## src/rtl/adder_pkg.sv

```systemverilog
// Shared types and sizing helpers for the pipelined adder/subtractor.
// Pure declarations: no latency or flow-control behaviour of its own.
package adder_pkg;

    localparam int DEF_N    = 16;
    localparam int DEF_LANE = 4;

    // One carry-chain slice is resolved per pipeline stage.
    function automatic int num_stages(input int n, input int lane);
        return n / lane;
    endfunction

    typedef struct packed {
        logic v;
        logic z;
    } flags_t;

endpackage

```

## src/rtl/adder_pipe_if.sv

```systemverilog
// Operand/result handshake bundle between producer, adder_pipe and consumer.
// No logic: in_valid/in_ready on the operand side, out_valid/out_ready on the result side.
interface adder_pipe_if #(
    parameter int N = 16
);
    logic         in_valid;
    logic         in_ready;
    logic [N-1:0] A;
    logic [N-1:0] B;
    logic         Cin;
    logic         sub;
    logic         out_valid;
    logic         out_ready;
    logic [N-1:0] Sum;
    logic         Cout;
    logic         V;
    logic         Z;

    modport slave (
        input  in_valid, A, B, Cin, sub, out_ready,
        output in_ready, out_valid, Sum, Cout, V, Z
    );

    modport master (
        output in_valid, A, B, Cin, sub, out_ready,
        input  in_ready, out_valid, Sum, Cout, V, Z
    );
endinterface

```

## src/rtl/adder_lane.sv

```systemverilog
// Combinational W-bit slice adder with carry in/out.
// Zero latency; no flow control.
module adder_lane #(
    parameter int W = 4
) (
    input  logic [W-1:0] a,
    input  logic [W-1:0] b,
    input  logic         ci,
    output logic [W-1:0] s,
    output logic         co
);
    assign {co, s} = {1'b0, a} + {1'b0, b} + {{W{1'b0}}, ci};
endmodule

```

## src/rtl/adder_pipe.sv

```systemverilog
// Pipelined N-bit add/sub, one LANE-bit carry slice per stage, with Cout/V/Z flags.
// Latency N/LANE cycles; whole pipe stalls together when the output is held, in_ready = advance.
module adder_pipe
    import adder_pkg::*;
#(
    parameter int N    = DEF_N,
    parameter int LANE = DEF_LANE
) (
    input  logic        clk,
    input  logic        n_reset,
    adder_pipe_if.slave io
);
    localparam int STAGES = num_stages(N, LANE);

    // Per-stage record: sum holds the slices resolved so far, a/b carry the skewed operands.
    typedef struct packed {
        logic         vld;
        logic         cy;
        logic [N-1:0] sum;
        logic [N-1:0] a;
        logic [N-1:0] b;
    } stage_t;

    stage_t                           in_rec;
    stage_t [STAGES-1:0]              lane_in;
    stage_t [STAGES-1:0]              st_d;
    stage_t [STAGES-1:0]              st_q;
    logic   [STAGES-1:0][LANE-1:0]    lane_s;
    logic   [STAGES-1:0]              lane_co;
    flags_t                           flags_d;
    flags_t                           flags_q;
    logic                             advance;

    assign advance     = io.out_ready || !st_q[STAGES-1].vld;
    assign io.in_ready = advance;

    always_comb begin
        in_rec     = '0;
        in_rec.vld = io.in_valid;
        in_rec.cy  = io.Cin ^ io.sub;
        in_rec.a   = io.A;
        in_rec.b   = io.sub ? ~io.B : io.B;
    end

    always_comb begin
        lane_in    = '0;
        lane_in[0] = in_rec;
        for (int k = 1; k < STAGES; k++) begin
            lane_in[k] = st_q[k-1];
        end
    end

    for (genvar k = 0; k < STAGES; k++) begin : g_stage
        adder_lane #(.W(LANE)) u_lane (
            .a  (lane_in[k].a[k*LANE +: LANE]),
            .b  (lane_in[k].b[k*LANE +: LANE]),
            .ci (lane_in[k].cy),
            .s  (lane_s[k]),
            .co (lane_co[k])
        );
    end

    always_comb begin
        st_d = lane_in;
        for (int k = 0; k < STAGES; k++) begin
            st_d[k].sum[k*LANE +: LANE] = lane_s[k];
            st_d[k].cy                  = lane_co[k];
        end
    end

    // Flags need the full aligned sum, so they are formed as the last slice completes.
    always_comb begin
        flags_d   = '0;
        flags_d.v = (st_d[STAGES-1].a[N-1] == st_d[STAGES-1].b[N-1]) &&
                    (st_d[STAGES-1].sum[N-1] != st_d[STAGES-1].a[N-1]);
        flags_d.z = (st_d[STAGES-1].sum == '0);
    end

    always_ff @(posedge clk or negedge n_reset) begin
        if (!n_reset) begin
            st_q    <= '0;
            flags_q <= '0;
        end else if (advance) begin
            st_q    <= st_d;
            flags_q <= flags_d;
        end
    end

    assign io.out_valid = st_q[STAGES-1].vld;
    assign io.Sum       = st_q[STAGES-1].sum;
    assign io.Cout      = st_q[STAGES-1].cy;
    assign io.V         = flags_q.v;
    assign io.Z         = flags_q.z;

endmodule

```

## src/flat_wrapper.sv

```systemverilog
// flat-port wrapper written by rule: the top's interface ports become plain ports
module adder_pipe_flat import adder_pkg::*;
#(
    parameter int N    = DEF_N,
    parameter int LANE = DEF_LANE
)
  (clk, n_reset, io_in_valid, io_A, io_B, io_Cin, io_sub, io_out_ready, io_in_ready, io_out_valid, io_Sum, io_Cout, io_V, io_Z);
  adder_pipe_if #(.N(N)) io_i ();
  input  logic clk;
  input  logic n_reset;
  input wire logic [$bits(io_i.in_valid)-1:0] io_in_valid;
  input wire logic [$bits(io_i.A)-1:0] io_A;
  input wire logic [$bits(io_i.B)-1:0] io_B;
  input wire logic [$bits(io_i.Cin)-1:0] io_Cin;
  input wire logic [$bits(io_i.sub)-1:0] io_sub;
  input wire logic [$bits(io_i.out_ready)-1:0] io_out_ready;
  output wire logic [$bits(io_i.in_ready)-1:0] io_in_ready;
  output wire logic [$bits(io_i.out_valid)-1:0] io_out_valid;
  output wire logic [$bits(io_i.Sum)-1:0] io_Sum;
  output wire logic [$bits(io_i.Cout)-1:0] io_Cout;
  output wire logic [$bits(io_i.V)-1:0] io_V;
  output wire logic [$bits(io_i.Z)-1:0] io_Z;
  assign io_i.in_valid = io_in_valid;
  assign io_i.A = io_A;
  assign io_i.B = io_B;
  assign io_i.Cin = io_Cin;
  assign io_i.sub = io_sub;
  assign io_i.out_ready = io_out_ready;
  assign io_in_ready = io_i.in_ready;
  assign io_out_valid = io_i.out_valid;
  assign io_Sum = io_i.Sum;
  assign io_Cout = io_i.Cout;
  assign io_V = io_i.V;
  assign io_Z = io_i.Z;
  adder_pipe #(.N(N), .LANE(LANE)) u_core (.clk(clk), .n_reset(n_reset), .io(io_i));
endmodule
```

## config.mk

```make
export PLATFORM = asap7
export DESIGN_NAME = adder_pipe_flat
export DESIGN_NICKNAME = d
export VERILOG_FILES = /design/src/rtl/adder_pkg.sv /design/src/rtl/adder_pipe_if.sv /design/src/rtl/adder_lane.sv /design/src/rtl/adder_pipe.sv /design/src/flat_wrapper.sv
export SDC_FILE = /design/constraint.sdc
export NUM_CORES = 1
export LEC_CHECK = 0
export BUFFER_PORTS_ARGS = -buffer_cell BUFx2_ASAP7_75t_R
export CORE_ASPECT_RATIO = 1.1
export CORE_MARGIN = 1.5
export CORE_UTILIZATION = 45
export CORNER = BC
export CTS_BUF_LIST = BUFx16f_ASAP7_75t_R
export DETAILED_ROUTE_END_ITERATION = 6
export PLACE_DENSITY = 0.65
export SYNTH_ARGS = -nofsm -noshare
export SYNTH_HDL_FRONTEND = slang
export SYNTH_SLANG_ARGS = --single-unit
```

## constraint.sdc

```tcl
# times in ps, capacitances in fF
create_clock -name clk -period 310 [get_ports clk]
set_input_delay 31 -clock clk [delete_from_list [all_inputs] [get_ports clk]]
set_output_delay 31 -clock clk [all_outputs]
set_load 10 [all_outputs]
```

==> results of run 1 <==
## area by class of cell
class                      instances  area (um2)  area share, %
clock inverter                     7       0.379          0.455
clock buffer                       9        2.89           3.46
inverter                          38        1.69           2.03
multi-input combinational        260        28.9           34.7
tie                               98        4.29           5.14
timing repair buffer              66        5.22           6.26
sequential                        98        37.1           44.6
tap                               96        2.80           3.36
## Yosys cell counts (all sizes together)
library cell	count	area share, %
DFFASRHQN	98	52
AND2	52	6.4
AOI21	40	6.6
INV	38	2.4
AO21	32	4.4
NOR2	30	3.8
BUF	24	4.7
NAND2	22	2.7
OA21	21	3.0
XOR2	15	3.4
FA	12	3.4
XNOR2	10	2.3
MAJ	6	1.1
OAI21	4	0.66
OR3	3	0.37
AND4	2	0.29
AO31	2	0.66
OA211	2	0.33
AND3	1	0.12
AND5	1	0.16
AO211	1	0.33
NAND3	1	0.23
NOR3	1	0.23
OA22	1	0.20
OR2	1	0.12
TIEHI	1	0.061
## through the flow
step | hold slack [ps] | setup slack, ps | utilization [%]
final | 6.04 | 63.1 | 53.9
after global routing | 4.63 | 51.5 | 53.9
after CTS | 3.24 | 59.9 | 53.9
after detailed placement | 38.0 | 64.6 | 51.8
after global placement | 36.8 | 67.7 | 51.8
after floorplan | 14.1 | 71.3 | -
## cell families after synthesis
family | after synthesis | share of synthesized area [%]
compound gates | 103 | 16.1
xor+xnor | 25 | 5.63
fa+ha+maj | 18 | 4.55
buf+inv | 62 | 7.09
flops | 98 | 52.2
other cells | 1 | 0.0615
simple gates | 114 | 14.4
## critical path: cells and delay by family, from the launching register on
kind,cells,cell delay [ps]
compound gates,1,16
fa+ha+maj,3,94
buf+inv,1,12
flops,1,41
simple gates,4,67
## final timing paths
check / slack (ps) / end / startpoint / depth (start not counted)
hold reg to reg: 37 / u_core.io.out_valid$_DFFE_PN0P_ / u_core.lane_in[199]$_DFFE_PN0P_ / 1
min in group asynchronous: 19 / u_core.io.Sum[11]$_DFFE_PN0P_ / n_reset / 1
setup reg to reg: 63 / u_core.io.Z$_DFFE_PN0P_ / u_core.lane_in[198]$_DFFE_PN0P_ / 9
max in group asynchronous: 210 / u_core.lane_in[65]$_DFFE_PN0P_ / n_reset / 2
hold / removal: 6 / u_core.lane_in[73]$_DFFE_PN0P_ / io_A[7] / 2
setup / recovery: 63 / u_core.io.Z$_DFFE_PN0P_ / u_core.lane_in[198]$_DFFE_PN0P_ / 9
## registers in the layout (all words and copies together), names as in the netlist
name / cells
u_core.io.Cout: 1
u_core.io.Z: 1
u_core.io.out_valid: 1
u_core.io.Sum: 16
u_core.lane_in: 78
u_core.io.V: 1
## power by group
part,internal (uW),switching (uW)
clock,270,185
sequential,783,170
combinational,483,582
## routing by layer
metal	vias up	routed length, um	part of all wire [%]	GRT usage, %
M7	-	0	0	0
M6	0	0	0	0
M5	0	35	3.2	2.36
M4	33	81	7.5	2.17
M3	132	495	46	10.3
M2	2264	471	43	14.0
M1	1509	-	-	-
==> impl_metrics.toml, run 1 <==
[status]
status = "completed"

[floorplanning]
die_w_um = 15.0
start_util_pct = 46.0
die-area_um2 = 243
die_height_um = 16.2
core-area_um2 = 155
core.rowCount = 48
ios = 59

[pwr]
ir_drop_mv = 6.22
p_per_area_nw_per_um2 = 29700
leakagePower_uw = 0.0401
total_power_uw = 2470

[min_path]
hold_class = "in2reg"

[placed_design]
place_area_um2 = 80.1
io_buffer_count = 58
dp_hpwl_um = 788
dp_cells = 656
gp_congestion = 0.519

[clock_network]
tritoncts = "built"
clk_path_buf_depth = 2
clk_latency_ps = 38
cts-resized-gates = 0
cts_root_buf = "BUFx16f"
postCtsHoldBufs = 0
cts_setup_buffers = 0
ctsHtreeMaxLevel = 3
clk_pin_slew_ps = 10
clock-sinks = 98
numCtsBuffers = 9

[layout]
area_delta_synth_final_pct = 17.1
diodes = 0
final.fill_count = 833
drive_gt1_share_pct = 37.0
finalNetCount = 621
final_cell_mix = "DFFASRHQNx1, TIEHIx1, BUFx2"
final_area_um2 = 83.4
stdcell_count = 672

[worst_setup_path]
cp_cell_sequence = "INVx1 -> FAx1 -> MAJx2 -> NOR2x1 -> NOR2x1 -> FAx1 -> NOR2x1 -> AND5x1 -> AO31x2"
critPathLaunchType = "flop"
worstPathMaxFanout = 2
cp.required_ps = 333
crit_top_cell = "NOR2x1"
crit_type = "reg2reg"
arrival_ps = 270
slowest_delay_ps = 44
cp_slowest_cell = "FAx1"
end_kind = "flop"

[timing]
relSlewSlack_pct = 56.9
timing.final.crit_share_pct = 79.6
tns_ps = 0
skew_ps = 3.22
slew_viol_final = 0
rsz0062_at_grt = "false"
tightest_slew_ps = 138
setup_viol = 0
hold_viol = 0
max_freq_mhz = 4050
period_needed_ps = 247

[detailed_routing]
ant_nets = 0
drt-initial-drc-count = 122
routedWlPerCell_um = 1.61
wl_um = 1080
vias = 3938
drt-vias-per-instance = 5.86
drc = 0
dr.pass1.iters = 2

[global_routing]
grt_pass1_vias = 3827
grt_max_degree = 56
gr-total-overflow = 0
grt_usage_pct = 5.83
grt_first_pass_wirelength_um = 1850

[logic_synthesis]
yosys.cell_types.count = 32
avgSynthCellArea_um2 = 0.169
synthCells = 421
syn_area_um2 = 71.2
synth_warnings = 1
synth.ff_latch_count = 98
yosysSeqAreaShare_pct = 52.2

[flow_run]
maxCapViolCount = 0
Note: power is estimated with default switching activity, not from simulation.
==> run 2: changes to the inputs <==
Settings changed: ABC_AREA set to 1, PLACE_DENSITY 0.65 to 0.67.
Clock period 310 ps to 200 ps, I/O delays scaled along.
==> run 2 against run 1 <==
Against the previous run:
- the run now ends with negative setup slack unresolved
- core utilization increased by 3.2 points
- first-iteration DRC count decreased by 6.6%
- via count increased by 2.5%
- clock power increased by 60%
- highest routed layer unchanged
==> impl_metrics.toml, run 2 <==
[timing]
timing.final.crit_share_pct = 114
skew_ps = 4.26
tightest_slew_ps = 80.2
slew_viol_final = 0
max_freq_mhz = 4370
holdWs_ps = 4.60
period_needed_ps = 229
setup_viol = 1
rsz0062_at_grt = "true"
timing.final.ws_setup_ps = -28.7
relSlewSlack_pct = 74.9
hold_viol = 0

[clock_network]
tritoncts = "built"
clk_path_buf_depth = 2
ctsHtreeMaxLevel = 3
numCtsBuffers = 9
clock-sinks = 98
clk_pin_slew_ps = 11
clk_latency_ps = 39
cts_root_buf = "BUFx16f"

[worst_setup_path]
cp_cell_sequence = "INVx2 -> FAx1 -> AOI21x1 -> INVx1 -> AOI21x1 -> INVx2 -> FAx1 -> NOR2x1 -> AND3x1 -> NAND3x1 -> OAI21x1"
worstPathMaxFanout = 2
critPathLaunchType = "flop"
path_depth = 11
cp_slowest_cell = "DFFASRHQNx1"
cp.required_ps = 224
reg2reg_depth = 11
arrival_ps = 253
crit_type = "reg2reg"
end_kind = "flop"
path_buf_inv = 3
cp_top_family = "adder cells"
slowest_delay_ps = 45

[layout]
largest_register_ffs = 78
finalNetCount = 672
stdcell_count = 721
drive_gt1_share_pct = 30.8
final_cell_mix = "DFFASRHQNx1, TIEHIx1, AO21x1"
diodes = 0
final.fill_count = 820
area_delta_synth_final_pct = 23.7

[logic_synthesis]
avgSynthCellArea_um2 = 0.158
async_reset_ff_share_pct = 100
synthCells = 438
ys.flop_type = "DFFASRHQNx1"
yosysSeqAreaShare_pct = 53.8
yosys.cell_types.count = 26
syn_area_um2 = 69.0
synthTopCellsByArea = "DFFASRHQNx1, AO21x1, NOR2x1"
synth_largest_area_cell = "DFFASRHQNx1"
post-synth-top-count-cell = "DFFASRHQNx1"
synth.ff_latch_count = 98
yosys.area.top_type_share_pct = 53.8
synth.top_cells.by_count = "DFFASRHQNx1, AO21x1, NOR2x1, INVx1, AND2x2"
synth_warnings = 1

[detailed_routing]
wirelength_m2_um = 426
dr.pass1.iters = 3
route.m4.wl_um = 82
wl_um = 1050
drt-vias-per-instance = 5.60
drt-initial-drc-count = 114
drc = 0
routedWlPerCell_um = 1.46
wl_m3_um = 504
vias = 4036
ant_nets = 0

[floorplanning]
die_w_um = 14.8
core-area_um2 = 149
core.rowCount = 47
ios = 59
die-area_um2 = 237
start_util_pct = 46.2
die_height_um = 16.0

[placed_design]
dp_hpwl_um = 787
gp_congestion = 0.524
io_buffer_count = 58
dp_cells = 688

[global_routing]
grt_first_pass_wirelength_um = 1770
gr-total-overflow = 0
grt_usage_pct = 5.70
grt_max_degree = 43
grt_pass1_vias = 3771

[pwr]
total_power_uw = 4060
leakagePower_uw = 0.0402
p_per_area_nw_per_um2 = 47600
ir_drop_mv = 10.9

[status]
violations = "negative setup slack"
status = "finished with violations"

[flow_run]
maxCapViolCount = 0

[min_path]
hold_class = "in2async"
-- run 2: changes by cell type in the layout (fill, tap and decap cells not counted), moves of 5 or more --
cell / previous run / this run
AND2x2: 52 / 43
AO21x1: 11 / 72
AO21x2: 21 / 0
AOI21x1: 40 / 26
BUFx2: 58 / 71
BUFx3: 3 / 21
INVx1: 40 / 53
NAND2x1: 22 / 3
NOR2x1: 29 / 60
OA21x2: 21 / 2
XNOR2x2: 10 / 5
-- run 2: per-layer routing --
layer / track usage, % / part of all wire, %
M6: 0 / 0
M7: 0 / 0
M5: 2.18 / 3.7
M2: 13.6 / 40
M4: 1.97 / 7.8
M3: 10.5 / 48
-- run 2: what timing repair did --
action                     CTS  global route
resized for setup            2             2
pin swaps                    0             4
setup buffers                0             3
hold buffers                14             0
hold endpoints to repair    35             0
setup endpoints to repair    2             4
-- run 2: worst paths after layout --
kind / start / end / slack (ps)
worst max-delay path: u_core.lane_in[198]$_DFFE_PN0P_ / u_core.io.Z$_DFFE_PN0P_ / -29
worst min-delay path: n_reset / u_core.io.Sum[13]$_DFFE_PN0P_ / 5
worst max register to register: u_core.lane_in[198]$_DFFE_PN0P_ / u_core.io.Z$_DFFE_PN0P_ / -29
worst min register to register: u_core.lane_in[136]$_DFFE_PN0P_ / u_core.lane_in[186]$_DFFE_PN0P_ / 37
max in group asynchronous: n_reset / u_core.lane_in[148]$_DFFE_PN0P_ / 131
min in group clk: io_A[12] / u_core.lane_in[78]$_DFFE_PN0P_ / 6
-- run 2: area by class of cell --
| cell class | instances | area [um2] | share of cell area, % |
|---|---|---|---|
| clock buffer | 9 | 2.89 | 3.38 |
| clock inverter | 7 | 0.539 | 0.632 |
| inverter | 58 | 2.64 | 3.09 |
| multi-input combinational | 259 | 27.2 | 31.9 |
| sequential | 98 | 37.1 | 43.5 |
| tap | 94 | 2.74 | 3.21 |
| tie | 98 | 4.29 | 5.02 |
| timing repair buffer | 98 | 7.89 | 9.24 |
-- run 2: where the power goes --
group	total, uW	switching [uW]	internal [uW]
Clock	729	303	426
Combinational	1860	1020	837
Sequential	1470	246	1230
-- run 2: logic make-up after synthesis --
| kind of cell | after synthesis | synth area share [%] |
|---|---|---|
| adders and majority gates | 15 | 4.12 |
| other | 1 | 0.0634 |
| xor gates and xnor gates | 25 | 5.85 |
| and+or+nand+nor | 113 | 14.5 |
| AOI/OAI and AO/OA | 106 | 15.0 |
| buffers and inverters | 80 | 6.64 |
| DFF | 98 | 53.8 |
-- run 2: stage by stage --
stage	setup TNS (ps)	area (um2)	worst slack, ps	util, %
after floorplan	-26.8	73.3	-26.8	-
after global placement	-23.4	80.6	-23.4	53.9
after detailed placement	-26.1	80.6	-26.1	53.9
after CTS	-27.5	85.1	-27.5	56.9
after global routing	-43.5	85.4	-39.8	57.1
final	-28.7	85.4	-28.7	57.1
==> run 3: changes to the inputs <==
Settings changed: PLACE_DENSITY 0.67 to 0.8.
==> run 3 against run 2 <==
Against the previous run:
- the run still ends with negative setup slack unresolved
- sequential cell count unchanged
- sequential share of layout area about the same
- sequential power is essentially flat
- largest power group unchanged
- design area about the same
- cell count is 0.14% lower
- wire length rose by 1.7%
- register-to-register slack about the same
- clock skew down 0.68 ps
- setup slack got worse by 1.0 ps
- core utilization is essentially flat
- die area stayed put
- clock power is 3.0% lower
==> impl_metrics.toml, run 3 (synthesis gave the netlist of run 2 again) <==
[placed_design]
dp_hpwl_um = 822
io_buffer_count = 58
dp_cells = 686
gp_congestion = 0.516

[clock_network]
clk_path_buf_depth = 2
clk_latency_ps = 38
ctsHtreeMaxLevel = 3
cts_root_buf = "BUFx16f"
numCtsBuffers = 9
clock-sinks = 98
clk_pin_slew_ps = 9
tritoncts = "built"

[layout]
drive_gt1_share_pct = 30.4
diodes = 0
final.fill_count = 729
regArea_um2 = 37.1
stdcell_count = 720
area_delta_synth_final_pct = 23.6
multi_input_area_um2 = 27.2
final_cell_mix = "DFFASRHQNx1, TIEHIx1, AO21x1, BUFx2, NOR2x1"
finalNetCount = 671
largest_register_ffs = 78

[pwr]
leakagePower_uw = 0.0401
p_per_area_nw_per_um2 = 47700
ir_drop_mv = 9.74

[worst_setup_path]
crit_type = "reg2reg"
reg2reg_depth = 11
critPathLaunchType = "flop"
end_kind = "flop"
worstPathMaxFanout = 2
rr_startpoint = "u_core.lane_in[162]$_DFFE_PN0P_"
arrival_ps = 251
ff2ff_setup_slack_ps = -30
r2r-end = "u_core.io.Z$_DFFE_PN0P_"
cp.required_ps = 221

[flow_run]
maxCapViolCount = 0

[detailed_routing]
vias = 4056
routedWlPerCell_um = 1.49
wl_um = 1070
ant_nets = 0
dr.pass1.iters = 4
drt-initial-drc-count = 167
drc = 0
drt-vias-per-instance = 5.63

[global_routing]
grt_pass1_vias = 3932
grt_max_degree = 44
gr-total-overflow = 0
grt_first_pass_wirelength_um = 1820
grt_usage_pct = 5.78

[floorplanning]
start_util_pct = 46.2
die_height_um = 16.0
core.rowCount = 47
die-area_um2 = 237
die_w_um = 14.8
core-area_um2 = 149
ios = 59

[timing]
holdWs_ps = 5.24
slew_viol_final = 0
tightest_slew_ps = 76.3
rsz0062_at_grt = "true"
relSlewSlack_pct = 76.2
setup_viol = 2
timing.final.ws_setup_ps = -29.7
max_freq_mhz = 4350
timing.final.crit_share_pct = 115
skew_ps = 3.57
period_needed_ps = 230
hold_viol = 0

[min_path]
hold_class = "in2async"

[status]
violations = "negative setup slack"
status = "finished with violations"
run 3: changes by cell type in the layout (fill, tap and decap cells not counted), sizes merged:
cell	change
BUF	-1
run 3: timing repair:
action                                 CTS  global route
pin swaps                                2             2
setup buffers                            2             3
cloned                                   0             0
setup endpoints to repair                1             3
gates resized for setup                  0             1
endpoints found under the hold margin   33             0
hold buffers                            14             0
run 3: area by class of cell:
cell class / count / share of cell area, %
Sequential cell: 98 / 43.5
Multi-Input combinational cell: 259 / 31.9
Tap cell: 94 / 3.21
Tie cell: 98 / 5.02
Clock buffer: 9 / 3.38
Timing Repair Buffer: 97 / 9.33
Inverter: 58 / 3.06
Clock inverter: 7 / 0.530
run 3: routing by layer:
metal	routed length, um	up-vias	track usage [%]
M1	-	1593	-
M2	399	2248	12.7
M3	545	178	11.6
M4	86	37	1.95
M5	39	0	2.03
M6	0	0	0
M7	0	-	0
run 3: critical path, stage by stage (launching register included):
cell	delay (ps)
DFFASRHQNx1	42
INVx2	11
FAx1	21
AOI21x1	13
INVx1	8
AOI21x1	12
INVx2	9
FAx1	45
NOR2x1	12
AND3x1	21
NAND3x1	9
OAI21x1	9
run 3: worst max path at each step:
stage,end,start,slack [ps],cells after the start
after floorplan,u_core.io.Z$_DFFE_PN0P_,u_core.lane_in[198]$_DFFE_PN0P_,-27,11
after global placement,u_core.io.Z$_DFFE_PN0P_,u_core.lane_in[198]$_DFFE_PN0P_,-23,11
after detailed placement,u_core.io.Z$_DFFE_PN0P_,u_core.lane_in[162]$_DFFE_PN0P_,-29,11
after CTS,u_core.io.Z$_DFFE_PN0P_,u_core.lane_in[198]$_DFFE_PN0P_,-30,11
after global routing,u_core.io.Z$_DFFE_PN0P_,u_core.lane_in[198]$_DFFE_PN0P_,-38,11
final,u_core.io.Z$_DFFE_PN0P_,u_core.lane_in[162]$_DFFE_PN0P_,-30,11
run 3: per-stage QoR:
stage          total power [uW]  util (%)  cell area, um2  setup slack (ps)  TNS, ps
2_1_floorplan              3030         -            73.3             -26.8    -26.8
3_3_place_gp               3290      53.9            80.6             -22.6    -22.6
3_5_place_dp               3330      53.9            80.6             -28.7    -28.7
4_1_cts                    4070      57.0            85.1             -30.5    -40.3
5_1_grt                    4210      57.1            85.3             -37.8    -55.0
6_report                   4070      57.1            85.3             -29.7    -39.1
run 3: power by group:
part | switching [uW] | internal (uW)
sequential | 252 | 1230
combinational | 1030 | 856
clock | 285 | 422
total | 1570 | 2500
